File: src/rtl/dfr_pkg.sv
// Shared state encoding and default sizing for the delay-feedback reservoir node sequencer.
package dfr_pkg;

  typedef enum logic [2:0] {
    ST_IDLE   = 3'd0,
    ST_FETCH  = 3'd1,
    ST_DRIVE  = 3'd2,
    ST_SETTLE = 3'd3,
    ST_SAMPLE = 3'd4,
    ST_STORE  = 3'd5,
    ST_FINISH = 3'd6
  } dfr_state_e;

  localparam int DFR_NUM_NODES_DEF = 16;
  localparam int DFR_DATA_W_DEF    = 16;
  localparam int DFR_TIMEOUT_DEF   = 1024;
  localparam int DFR_ADDR_W        = 8;
  localparam int DFR_SETTLE_W      = 16;

  // The shared timer must hold both a full settle value and the timeout reload.
  function automatic int dfr_timer_width(input int timeout);
    int w;
    w = $clog2(timeout + 1);
    return (w > DFR_SETTLE_W) ? w : DFR_SETTLE_W;
  endfunction

endpackage

File: src/rtl/dfr_cycle_timer.sv
// Loadable down-counter; expired is high while the count sits at zero.
module dfr_cycle_timer
  import dfr_pkg::*;
#(
  parameter int WIDTH = DFR_SETTLE_W
) (
  input  logic             clk,
  input  logic             rst,
  input  logic             load,
  input  logic             enable,
  input  logic [WIDTH-1:0] load_value,
  output logic             expired
);

  logic [WIDTH-1:0] count_q;
  logic [WIDTH-1:0] count_d;

  always_comb begin
    count_d = count_q;
    if (load) begin
      count_d = load_value;
    end else if (enable && (count_q != '0)) begin
      count_d = count_q - 1'b1;
    end
  end

  always_ff @(posedge clk) begin
    if (rst) begin
      count_q <= '0;
    end else begin
      count_q <= count_d;
    end
  end

  assign expired = (count_q == '0);

endmodule

File: src/rtl/dfr_node_sequencer.sv
// Steps through the virtual reservoir nodes: fetch mask, drive DAC, settle, sample ADC, store.
module dfr_node_sequencer
  import dfr_pkg::*;
#(
  parameter int NUM_NODES      = DFR_NUM_NODES_DEF,
  parameter int DATA_W         = DFR_DATA_W_DEF,
  parameter int TIMEOUT_CYCLES = DFR_TIMEOUT_DEF
) (
  input  logic                  clk,
  input  logic                  rst,
  input  logic                  start,
  input  logic                  abort,
  input  logic [15:0]           settle_cycles,
  output logic [7:0]            mask_addr,
  input  logic [DATA_W-1:0]     mask_data,
  output logic [DATA_W-1:0]     dac_data,
  output logic                  dac_load,
  output logic                  adc_req,
  input  logic                  adc_ack,
  input  logic [DATA_W-1:0]     adc_data,
  output logic                  node_wr_en,
  output logic [7:0]            node_wr_addr,
  output logic [DATA_W-1:0]     node_wr_data,
  output logic                  busy,
  output logic                  done,
  output logic                  timeout_err
);

  localparam int         TMR_W    = dfr_timer_width(TIMEOUT_CYCLES);
  localparam logic [7:0] LAST_IDX = 8'(NUM_NODES - 1);

  dfr_state_e        state_q, state_d;
  logic [7:0]        idx_q;
  logic [15:0]       settle_q;
  logic [DATA_W-1:0] sample_q;
  logic [DATA_W-1:0] dac_data_q;
  logic              timeout_err_q;

  logic              tmr_load;
  logic              tmr_en;
  logic [TMR_W-1:0]  tmr_load_val;
  logic              tmr_expired;
  logic              capture;
  logic              timeout_hit;
  logic              sweep_accept;

  assign sweep_accept = (state_q == ST_IDLE) && start && !abort;

  dfr_cycle_timer #(
    .WIDTH(TMR_W)
  ) u_timer (
    .clk       (clk),
    .rst       (rst),
    .load      (tmr_load),
    .enable    (tmr_en),
    .load_value(tmr_load_val),
    .expired   (tmr_expired)
  );

  always_comb begin
    state_d      = state_q;
    tmr_load     = 1'b0;
    tmr_en       = 1'b0;
    tmr_load_val = '0;
    capture      = 1'b0;
    timeout_hit  = 1'b0;
    if ((state_q != ST_IDLE) && abort) begin
      state_d = ST_IDLE;
    end else begin
      case (state_q)
        ST_IDLE: begin
          if (sweep_accept) state_d = ST_FETCH;
        end
        ST_FETCH:  state_d = ST_DRIVE;
        ST_DRIVE: begin
          state_d      = ST_SETTLE;
          tmr_load     = 1'b1;
          tmr_load_val = TMR_W'(settle_q);
        end
        ST_SETTLE: begin
          tmr_en = 1'b1;
          // Reload for the ADC wait so SAMPLE lasts at most TIMEOUT_CYCLES cycles.
          if (tmr_expired) begin
            state_d      = ST_SAMPLE;
            tmr_load     = 1'b1;
            tmr_load_val = TMR_W'(TIMEOUT_CYCLES - 1);
          end
        end
        ST_SAMPLE: begin
          tmr_en = 1'b1;
          if (adc_ack) begin
            capture = 1'b1;
            state_d = ST_STORE;
          end else if (tmr_expired) begin
            timeout_hit = 1'b1;
            state_d     = ST_IDLE;
          end
        end
        ST_STORE:  state_d = (idx_q == LAST_IDX) ? ST_FINISH : ST_FETCH;
        ST_FINISH: state_d = ST_IDLE;
        default:   state_d = ST_IDLE;
      endcase
    end
  end

  always_ff @(posedge clk) begin
    if (rst) begin
      state_q       <= ST_IDLE;
      idx_q         <= '0;
      settle_q      <= '0;
      sample_q      <= '0;
      dac_data_q    <= '0;
      timeout_err_q <= 1'b0;
    end else begin
      state_q <= state_d;
      if (sweep_accept) begin
        idx_q         <= '0;
        settle_q      <= settle_cycles;
        timeout_err_q <= 1'b0;
      end
      if ((state_q == ST_DRIVE) && !abort) dac_data_q <= mask_data;
      if (capture) sample_q <= adc_data;
      if ((state_q == ST_STORE) && (state_d == ST_FETCH)) idx_q <= idx_q + 8'd1;
      if (timeout_hit) timeout_err_q <= 1'b1;
    end
  end

  // Strobes are gated so an abort or reset in the same cycle suppresses them.
  assign mask_addr    = (state_q == ST_FETCH) ? idx_q : 8'd0;
  assign dac_data     = dac_data_q;
  assign dac_load     = (state_q == ST_DRIVE) && !abort && !rst;
  assign adc_req      = (state_q == ST_SAMPLE);
  assign node_wr_en   = (state_q == ST_STORE) && !abort && !rst;
  assign node_wr_addr = idx_q;
  assign node_wr_data = sample_q;
  assign busy         = (state_q != ST_IDLE);
  assign done         = (state_q == ST_FINISH) && !abort && !rst;
  assign timeout_err  = timeout_err_q;

endmodule
File: config.mk
export PLATFORM = asap7
export DESIGN_NAME = dfr_node_sequencer
export DESIGN_NICKNAME = d
export VERILOG_FILES = /design/src/rtl/dfr_pkg.sv /design/src/rtl/dfr_cycle_timer.sv /design/src/rtl/dfr_node_sequencer.sv
export SDC_FILE = /design/constraint.sdc
export NUM_CORES = 1
export LEC_CHECK = 0
export BUFFER_PORTS_ARGS = -buffer_cell BUFx2_ASAP7_75t_R
export CORE_UTILIZATION = 45
export CORNER = TC
export DETAILED_ROUTE_END_ITERATION = 10
export PLACE_DENSITY = 0.72
export REMOVE_ABC_BUFFERS = 1
export SKIP_CTS_REPAIR_TIMING = 1
export SLEW_MARGIN = 25
export SYNTH_ARGS = -nofsm -noshare
export SYNTH_HDL_FRONTEND = slang
export SYNTH_SLANG_ARGS = --single-unit
File: constraint.sdc
# times in ps, capacitances in fF
create_clock -name clk -period 290 [get_ports clk]
set_input_delay 14.5 -clock clk [delete_from_list [all_inputs] [get_ports clk]]
set_output_delay 14.5 -clock clk [all_outputs]
set_load 2 [all_outputs]
Yosys cells after proc, flatten, opt, wreduce, memory -nomap -nowiden
Index checks and enable logic that the tools add are counted.
W data, S select, Z words.
{"block": "word_totals", "regBits": 76, "out_inout_bits": 54, "word_cells": 66}
{"block": "classes", "n_addsub": 2, "n_eq_ne": 8, "n_mux": 28, "n_reduce_logical": 21}
{"op": "$mux W16", "n": 3}
{"op": "$pmux W16 S2", "n": 1}
{"op": "$mux W8", "n": 3}
{"op": "$mux W3", "n": 6}
{"op": "$pmux W3 S6", "n": 1}
{"op": "$logic_not A16 Y1", "n": 1}
{"op": "$reduce_bool A16 Y1", "n": 1}
{"op": "$sub A16 B1 Y16 const B", "n": 1}
{"op": "$mux W1", "n": 12}
{"op": "$logic_and A1 B1 Y1", "n": 11}
{"op": "$mux W10", "n": 1}
{"op": "$eq A3 B3 Y1 const B", "n": 3}
{"op": "$add A8 B1 Y8 const B", "n": 1}
{"op": "$eq A8 B4 Y1 const B", "n": 1}
{"op": "$eq A3 B1 Y1 const B", "n": 2}
{"op": "$eq A3 B2 Y1 const B", "n": 2}
{"op": "$reduce_bool A2 Y1", "n": 3}
{"op": "$logic_not A3 Y1", "n": 1}
{"op": "$reduce_bool A3 Y1", "n": 1}
{"op": "$logic_not A1 Y1", "n": 2}
{"op": "$pmux W1 S2", "n": 1}
{"op": "$reduce_or A2 Y1", "n": 1}

Depth between registers and ports, before layout
Gate-level depths: netlist of the first run.
{"block": "depth", "depth_word": 9, "depth_mapped": 7, "mapped_depth_nobuf": 6}

Cells and area by module
From an unflattened synthesis of the first run, not the netlist that was laid out.
{"block": "hier_totals", "cells_unflattened": 475, "hier_area_um2": 59.574}
{"mod": "dfr_node_sequencer", "n_inst": 1, "cells_per_inst": 333, "area_each_um2": 42.326}
{"mod": "dfr_cycle_timer", "n_inst": 1, "cells_per_inst": 142, "area_each_um2": 17.248}

Worst setup path after synthesis of the first run
No wires, ideal clock.
{"block": "synth_path", "path_kind": "register to register", "start": "reg u_timer.count_q[0]", "end": "reg u_timer.count_q[13]", "arrival_time_ps": 296.4, "t_required_ps": 283.2, "setup_slack_ps": -13.2, "stages_incl_launch_ff": 8, "path_buffers": 1, "synth_period_minus_slack_ps": 303.2, "path_cell_list": "DFFHQNx1 AND4x2 AND4x2 AO21x1 NAND2x1 BUFx3 AO21x1 OA211x2"}
{"block": "synth_between", "elab_chain_len": 5}
{"item": "start, declared", "line": "dfr_cycle_timer.sv:15", "text": "logic [WIDTH-1:0] count_q;"}
{"item": "start signal, assigned", "line": "dfr_cycle_timer.sv:31", "text": "count_q <= count_d;"}
{"item": "parallel branches: the longest is 5 deep, another holds $sub A16 B1 Y16"}
Several ways; the timed one is not identified. The select of a mux whose other input is x is not followed.
A chain may end at the register's enable or synchronous reset.

Worst setup path after layout of the first run
{"block": "layout_path", "start": "reg state_q[1]", "end": "reg idx_q[0] (netlist: node_wr_addr[0])"}
{"block": "layout_between", "elab_chain_len": 9}
{"item": "start, declared", "line": "dfr_node_sequencer.sv:32", "text": "dfr_state_e state_q, state_d;"}
{"item": "start signal, assigned", "line": "dfr_node_sequencer.sv:115", "text": "state_q <= state_d;"}
{"item": "$logic_not A3 Y1", "line": "dfr_node_sequencer.sv:47, dfr_node_sequencer.sv:70"}
{"item": "$logic_and A1 B1 Y1 (2 in series)", "line": "dfr_node_sequencer.sv:47", "text": "assign sweep_accept = (state_q == ST_IDLE) && start && !abort;"}
{"item": "$mux W3", "line": "dfr_node_sequencer.sv:72", "text": "if (sweep_accept) state_d = ST_FETCH;"}
{"item": "$pmux W3 S6", "line": "dfr_node_sequencer.sv:70", "text": "case (state_q)"}
{"item": "$mux W3", "line": "dfr_node_sequencer.sv:67", "text": "if ((state_q != ST_IDLE) && abort) begin"}
{"item": "$eq A3 B1 Y1", "line": "dfr_node_sequencer.sv:123", "text": "if ((state_q == ST_STORE) && (state_d == ST_FETCH)) idx_q <= idx_q + 8'd1;"}
{"item": "$logic_and A1 B1 Y1", "line": "dfr_node_sequencer.sv:123"}
{"item": "$mux W8 / $reduce_bool A2 Y1 (equally long branches)"}
{"item": "end signal, assigned", "line": "dfr_node_sequencer.sv:123"}
{"item": "end, declared", "line": "dfr_node_sequencer.sv:33", "text": "logic [7:0] idx_q;"}
Several ways; a longest one is shown, not always the timed one.

==> key figures, run 1 <==
Run status
  • Outcome: complete, no violations

Timing
  • Worst clock skew on the final layout: around 3.4 ps
  • Number of pins with negative max-slew slack in the final report: 0
  • Unrepaired setup endpoints after global routing: true
  • Total setup violations reported at the end of the flow: 0
  • Worst-case headroom to the max-slew limit: 0.627
  • Slew at the pin closest to its max-slew limit: 119 ps
  • Share of the clock period used by the worst path: 0.995
  • Max Fclk: 3470 MHz
  • TNS Setup: 0 ps
  • Total count of hold-check failures in the final report: 0
  • Final-layout worst hold slack: 3.32 ps
  • Time the final worst path needs with I/O delays and setup: 288 ps

Cells and area
  • Most common cell after layout, fill and taps aside: BUFx2_ASAP7_75t_R
  • Filler-free cell count of the finished design: between 700 and 800
  • Post-synthesis to final-layout area growth: 38.8%
  • Most frequent cells in the layout: BUFx2_ASAP7_75t_R, DFFHQNx1_ASAP7_75t_R, BUFx3_ASAP7_75t_R
  • Share of cells above drive strength 1: 0.558
  • Number of nets in the finished design: 742
  • Number of antenna repair diodes: 0

Global route
  • Vias in the first global route: between 4000 and 5000
  • Pin count of the biggest net entering global routing: 34
  • Total overflow reported by the global router: 0
  • GR Util All Layers: 0.0850
  • Wire length of the first global-routing pass: 1990 µm

Logic synthesis
  • #FFs+latches synth: 76
  • Fraction of the yosys area taken by sequential cells: 0.385
  • Post-synthesis cell area: 57.5 µm²
  • Post-synth ARST share: 0
  • Cells after synthesis: between 400 and 500
  • Mean Syn Cell Area: approximately 0.13 µm²
  • Warnings from Yosys: 1
  • Leading register cell type out of synthesis: DFFHQNx1_ASAP7_75t_R
  • Number of library cell types mapped by synthesis: 32

Critical path
  • Capturing instance or port of the critical path: node_wr_addr[0]
  • Data arrival time of the critical path: between 300 and 400 ps
  • Buf/Inv on CP: 3
  • Worst r2r dst: node_wr_addr[0]
  • CP dominant cell by count: BUFx3_ASAP7_75t_R
  • Slowest cell on the critical path: DFFHQNx1_ASAP7_75t_R
  • Critical path class: register to register
  • Register-to-register setup slack: 2 ps
  • Crit-path max cell delay: 61 ps
  • Worst R2R Path Depth: 9
  • Critical path cell sequence: BUFx6f -> BUFx3 -> NOR2x2 -> BUFx3 -> AND4x1 -> AOI22x1 -> OA21x2 -> OR4x1 -> AO21x1
  • Origin of the critical flop-to-flop path: state_q[1]
  • Required @ worst endpoint: 350 ps
  • Count of cell instances traversed by the critical path: 9
  • Startpoint kind of the worst setup timing path: register
  • Critical Path End Type: register
  • Cell type group with the largest total delay on the critical path: simple AND/OR/NAND/NOR gates
  • Launch point of the worst path: state_q[1]
  • Maximum net fanout on the critical path: 5

Route
  • DRT Pass-1 Iters: 4
  • Routed vias/inst: 6.48
  • Routed wire length: 1330 µm
  • Antenna viol nets, final: 0
  • Total routed wire length on the M2 layer: about 520 µm
  • Drt wl/cell: 1.71 µm
  • Length of routed M4 wiring: approximately 120 µm
  • Count of unresolved DRC violations after routing: 0
  • M3 routed WL: 637 µm
  • Total via count after detailed routing: 5031
  • First-iteration detailed-routing DRC count: 91

Floorplan
  • Horizontal die dimension: roughly 13 µm
  • Floorplan die height: 13.3 µm
  • Floorplan row count: between 40 and 50
  • Floorplan die area: 177 µm²
  • Placeable Area: 124 µm²
  • Ports placed on the boundary: 107
  • Initial core utilization: 0.463

Clock network
  • Clock Tree Buf Depth: 2
  • Clock sink count: 76
  • Clock buffer count from CTS: 9
  • Buffer cell driving the clock tree root: BUFx4_ASAP7_75t_R
  • Post-CTS clock slew at the launch and capture registers of the worst setup and hold paths: approximately 24 ps
  • Clock tree from TritonCTS: done
  • Insertion delay to the later sink of the worst-skew pair: 63 ps
  • CTS H-tree depth: 3

Pwr
  • Cell area power density: 10200 nW/µm²
  • Leakage power figure: 84.9 nW
  • Peak supply drop: between 3 and 4 mV

Worst hold path
  • Start point of the worst hold path: abort
  • Class of the tightest hold or removal check: primary input to register

Placement
  • RePlAce Congestion: 0.560
  • Post-Place Cells: ~660
  • Post-detailed-placement half-perimeter wirelength: 902 µm
  • Number of buffers added on ports: 106

Run
  • MaxCap Viol Count: 0
-- routing by layer --
| metal | global-route usage | vias up | share of wire |
|---|---|---|---|
| M1 | - | 2058 | - |
| M2 | 0.192 | 2604 | 0.39 |
| M3 | 0.159 | 294 | 0.48 |
| M4 | 0.0309 | 73 | 0.087 |
| M5 | 0.0385 | 2 | 0.043 |
| M6 | 0 | 0 | 0 |
| M7 | 0 | - | 0 |
-- state kept, by name, summed over array words and instances, names as in the netlist --
name	flops
node_wr_addr	8
u_timer.count_q	16
state_q	3
timeout_err	1
node_wr_data	16
settle_q	16
dac_data	16
-- cell type report --
cell class | instances | area [µm²]
fillers | 664 | 44.5
repair buffers | 249 | 19.7
clock inverters | 2 | 0.175
clock buffers | 14 | 1.59
multi-input cells | 293 | 31.1
well taps | 82 | 2.39
inverters | 60 | 2.67
flip-flops and latches | 76 | 22.2
-- per-stage QoR --
step | setup WS, ps | total power, mW | util | cell area, µm²
3_5_place_dp | -0.429 | 0.585 | 0.564 | 70.1
3_3_place_gp | 4.72 | 0.584 | 0.564 | 70.1
2_1_floorplan | -154 | 0.508 | - | 55.4
4_1_cts | -17.5 | 0.786 | 0.578 | 71.9
6_report | 1.52 | 0.818 | 0.642 | 79.8
5_1_grt | -7.37 | 0.844 | 0.642 | 79.8
-- worst reg2reg max path, delay by kind of cell (launching register included) --
kind | cells | stage delay, ps
flops | 1 | 61
compound gates | 3 | 68
simple gates | 3 | 84
buf+inv | 3 | 72
-- worst min-delay path by stage --
| stage | endpoint | slack, ps | cells after the start |
|---|---|---|---|
| final | state_q[0] | 3 | 3 |
| after global routing | dac_data[5] | 0.06 | 3 |
| after CTS | timeout_err | -28 | 2 |
| after detailed placement | timeout_err | 44 | 2 |
| after global placement | timeout_err | 44 | 2 |
| after floorplan | timeout_err | 9 | 1 |
-- synthesized netlist by cell type (all sizes together) (8+ instances only) --
cell type | n | share of area
AND2 | 13 | 0.020
AND3 | 19 | 0.029
AND4 | 16 | 0.029
AO21 | 14 | 0.021
AOI21 | 8 | 0.016
AOI221 | 8 | 0.028
BUF | 27 | 0.037
DFFHQN | 76 | 0.39
INV | 60 | 0.046
NAND2 | 47 | 0.071
NOR2 | 16 | 0.024
OA21 | 11 | 0.020
OA211 | 53 | 0.11
OR2 | 26 | 0.040
OR3 | 16 | 0.024
OR4 | 12 | 0.021
-- power by group --
part / switching [mW] / internal, mW
combinational: 0.121 / 0.141
clock: 0.108 / 0.101
sequential: 0.0112 / 0.335
total: 0.241 / 0.577
-- cell families after synthesis --
family                 synth area share
AND/OR/NAND/NOR                   0.275
AO/OA/AOI/OAI                     0.236
buffers and inverters            0.0821
flip-flops                        0.385
XOR/XNOR                         0.0223
No activity file was read; power rests on OpenSTA's default activity.
==> run 2: changes to the inputs <==
--- a/config.mk
+++ b/config.mk
@@ -9,6 +9,7 @@
 export CORE_UTILIZATION = 45
 export CORNER = TC
 export DETAILED_ROUTE_END_ITERATION = 10
+export GPL_TIMING_DRIVEN = 0
 export PLACE_DENSITY = 0.72
 export REMOVE_ABC_BUFFERS = 1
 export SKIP_CTS_REPAIR_TIMING = 1
==> constraint.sdc (replaced) <==
# times in ps, capacitances in fF
create_clock -name clk -period 290 [get_ports clk]
set_input_delay 14.5 -clock clk [delete_from_list [all_inputs] [get_ports clk]]
set_output_delay 14.5 -clock clk [all_outputs]
set_load 5 [all_outputs]
==> key figures, run 2 (synthesis results as in run 1) <==
Run status
  • Outcome: complete, but fails checks (was complete, no violations)
  • Failing checks: setup timing

Route
  • Count of unresolved DRC violations after routing: 0 (unchanged)
  • Length of routed M4 wiring: 103 µm (was 116 µm)
  • Routed wire length: 1280 µm (was 1330 µm)
  • Total routed wire length on the M2 layer: 510 µm (was 515 µm)
  • DRT Pass-1 Iters: 3 (was 4)
  • M3 routed WL: 615 µm (was 637 µm)
  • First-iteration detailed-routing DRC count: 74 (was 91)
  • Drt wl/cell: 1.75 µm (was 1.71 µm)
  • Routed vias/inst: 6.72 (was 6.48)
  • Total via count after detailed routing: 4929 (was 5031)
  • Antenna viol nets, final: 0 (unchanged)

Placement
  • RePlAce Congestion: 0.534 (was 0.560)
  • Placement Cell Area: 66.5 µm² (was 70.1 µm²)
  • Number of buffers added on ports: 106 (unchanged)
  • Post-Place Cells: 621 (was 664)
  • Post-detailed-placement half-perimeter wirelength: 843 µm (was 902 µm)

Timing
  • Worst-case headroom to the max-slew limit: 0.608 (was 0.627)
  • Share of the clock period used by the worst path: 1.04 (was 0.995)
  • Total count of hold-check failures in the final report: 0 (unchanged)
  • Total setup violations reported at the end of the flow: 19 (was 0)
  • Slew at the pin closest to its max-slew limit: 126 ps (was 119 ps)
  • Max Fclk: 3310 MHz (was 3470 MHz)
  • Time the final worst path needs with I/O delays and setup: 302 ps (was 288 ps)
  • Worst setup slack after layout: -11.7 ps (was 1.52 ps)
  • Number of pins with negative max-slew slack in the final report: 0 (unchanged)
  • Unrepaired setup endpoints after global routing: true (unchanged)
  • Worst clock skew on the final layout: 3.80 ps (was 3.40 ps)

Pwr
  • Clk network pwr share: 0.276 (was 0.256)
  • Switching Fraction: 0.290 (was 0.295)
  • Sum of internal, switching and leakage power: 0.811 mW (was 0.818 mW)
  • Cell area power density: 10500 nW/µm² (was 10200 nW/µm²)
  • Share of power burned in combinational logic: 0.293 (was 0.321)
  • Leakage power figure: 80.7 nW (was 84.9 nW)
  • Peak supply drop: 4.42 mV (was 3.92 mV)
  • Proportion of power drawn by flip-flops and latches: 0.430 (was 0.423)
  • Internal Pwr Total: 0.576 mW (was 0.577 mW)
  • Switching component of the power: 0.235 mW (was 0.241 mW)

Critical path
  • Required @ worst endpoint: 351 ps (was 350 ps)
  • Origin of the critical flop-to-flop path: state_q[0] (was state_q[1])
  • Data arrival time of the critical path: 363 ps (was 349 ps)
  • Maximum net fanout on the critical path: 7 (was 5)
  • Critical path class: register to register (unchanged)
  • Startpoint kind of the worst setup timing path: register (unchanged)
  • Launch point of the worst path: state_q[0] (was state_q[1])
  • Critical Path End Type: register (unchanged)

Cells and area
  • Filler-free cell count of the finished design: 733 (was 776)
  • Most common cell after layout, fill and taps aside: BUFx2_ASAP7_75t_R (unchanged)
  • Cell area after layout: 77.1 µm² (was 79.8 µm²)
  • Post-synthesis to final-layout area growth: 34.1% (was 38.8%)
  • Number of nets in the finished design: 702 (was 742)
  • Share of cells above drive strength 1: 0.548 (was 0.558)
  • Number of antenna repair diodes: 0 (unchanged)
  • Most frequent cells in the layout: BUFx2_ASAP7_75t_R, DFFHQNx1_ASAP7_75t_R, INVx1_ASAP7_75t_R (was BUFx2_ASAP7_75t_R, DFFHQNx1_ASAP7_75t_R, BUFx3_ASAP7_75t_R)
  • Fraction of the core area covered by cells at the end of the flow: 0.620 (was 0.642)

Run
  • MaxCap Viol Count: 0 (unchanged)

Global route
  • Vias in the first global route: 4184 (was 4332)
  • Total overflow reported by the global router: 0 (unchanged)
  • Pin count of the biggest net entering global routing: 38 (was 34)
  • Wire length of the first global-routing pass: 1890 µm (was 1990 µm)
  • GR Util All Layers: 0.0803 (was 0.0850)

Floorplan
  • Horizontal die dimension: 13.3 µm (unchanged)
  • Floorplan die area: 177 µm² (unchanged)
  • Placeable Area: 124 µm² (unchanged)
  • Ports placed on the boundary: 107 (unchanged)
  • Floorplan die height: 13.3 µm (unchanged)
  • Floorplan row count: 41 (unchanged)
  • Initial core utilization: 0.463 (unchanged)

Clock network
  • Clock Tree Buf Depth: 2 (unchanged)
  • CTS H-tree depth: 3 (unchanged)
  • Clock buffer count from CTS: 9 (unchanged)
  • Clock sink count: 76 (unchanged)
  • Post-CTS clock slew at the launch and capture registers of the worst setup and hold paths: 23 ps (was 24 ps)
  • Buffer cell driving the clock tree root: BUFx4_ASAP7_75t_R (unchanged)
  • Insertion delay to the later sink of the worst-skew pair: 62 ps (was 63 ps)
  • Clock tree from TritonCTS: done (unchanged)

Worst hold path
  • Class of the tightest hold or removal check: primary input to register (unchanged)
  • Start point of the worst hold path: rst (was abort)
==> run 2: changes by cell type in the layout (fill, tap and decap cells not counted), sizes merged <==
cell	previous run	this run
BUF	263	221
INV	62	60
AND3	19	20
==> run 2: worst paths after layout <==
check                           depth (start not counted)  slack (ps)                   to
worst min-delay path                                    2           3  u_timer.count_q[15]
worst max-delay path                                    7         -12      node_wr_addr[2]
worst min register to register                          1          63   u_timer.count_q[9]
worst max register to register                          7         -12      node_wr_addr[2]
==> run 2: critical path: stages, from the launching register on <==
cell	delay [ps]
DFFHQNx2_ASAP7_75t_R	72
BUFx6f_ASAP7_75t_R	27
INVx1_ASAP7_75t_R	15
OR4x1_ASAP7_75t_R	37
OA211x2_ASAP7_75t_R	45
AND2x2_ASAP7_75t_R	28
OR5x1_ASAP7_75t_R	43
AO32x1_ASAP7_75t_R	32
==> run 2: cell type report <==
| cell class | count | area, µm² |
|---|---|---|
| fillers | 653 | 47.2 |
| flip-flops and latches | 76 | 22.2 |
| clock buffers | 13 | 1.84 |
| inverters | 60 | 2.67 |
| multi-input cells | 294 | 31.5 |
| well taps | 82 | 2.39 |
| repair buffers | 208 | 16.5 |
==> run 2: power by group through the flow <==
stage	sequential (mW)	combinational, mW	clock [mW]
CTS	0.351	0.192	0.227
global placement	0.365	0.188	0
detailed placement	0.365	0.192	0
global route	0.350	0.248	0.236
finish	0.349	0.238	0.224
floorplan	0.363	0.152	0
==> run 2: through the flow <==
step	hold WS (ps)	TNS, ps	worst slack (ps)
6_report	3.36	-107	-11.7
5_1_grt	0.456	-270	-17.4
4_1_cts	-24.5	-3165	-97.0
3_5_place_dp	45.7	-2511	-93.8
3_3_place_gp	45.1	-6039	-190
2_1_floorplan	9.21	-3284	-163
==> run 2: routing by layer <==
layer | vias to the layer above | track usage | share of wire
M7 | - | 0 | 0
M6 | 0 | 0 | 0
M5 | 0 | 0.0366 | 0.041
M4 | 62 | 0.0322 | 0.080
M3 | 276 | 0.148 | 0.48
M2 | 2614 | 0.180 | 0.40
M1 | 1977 | - | -
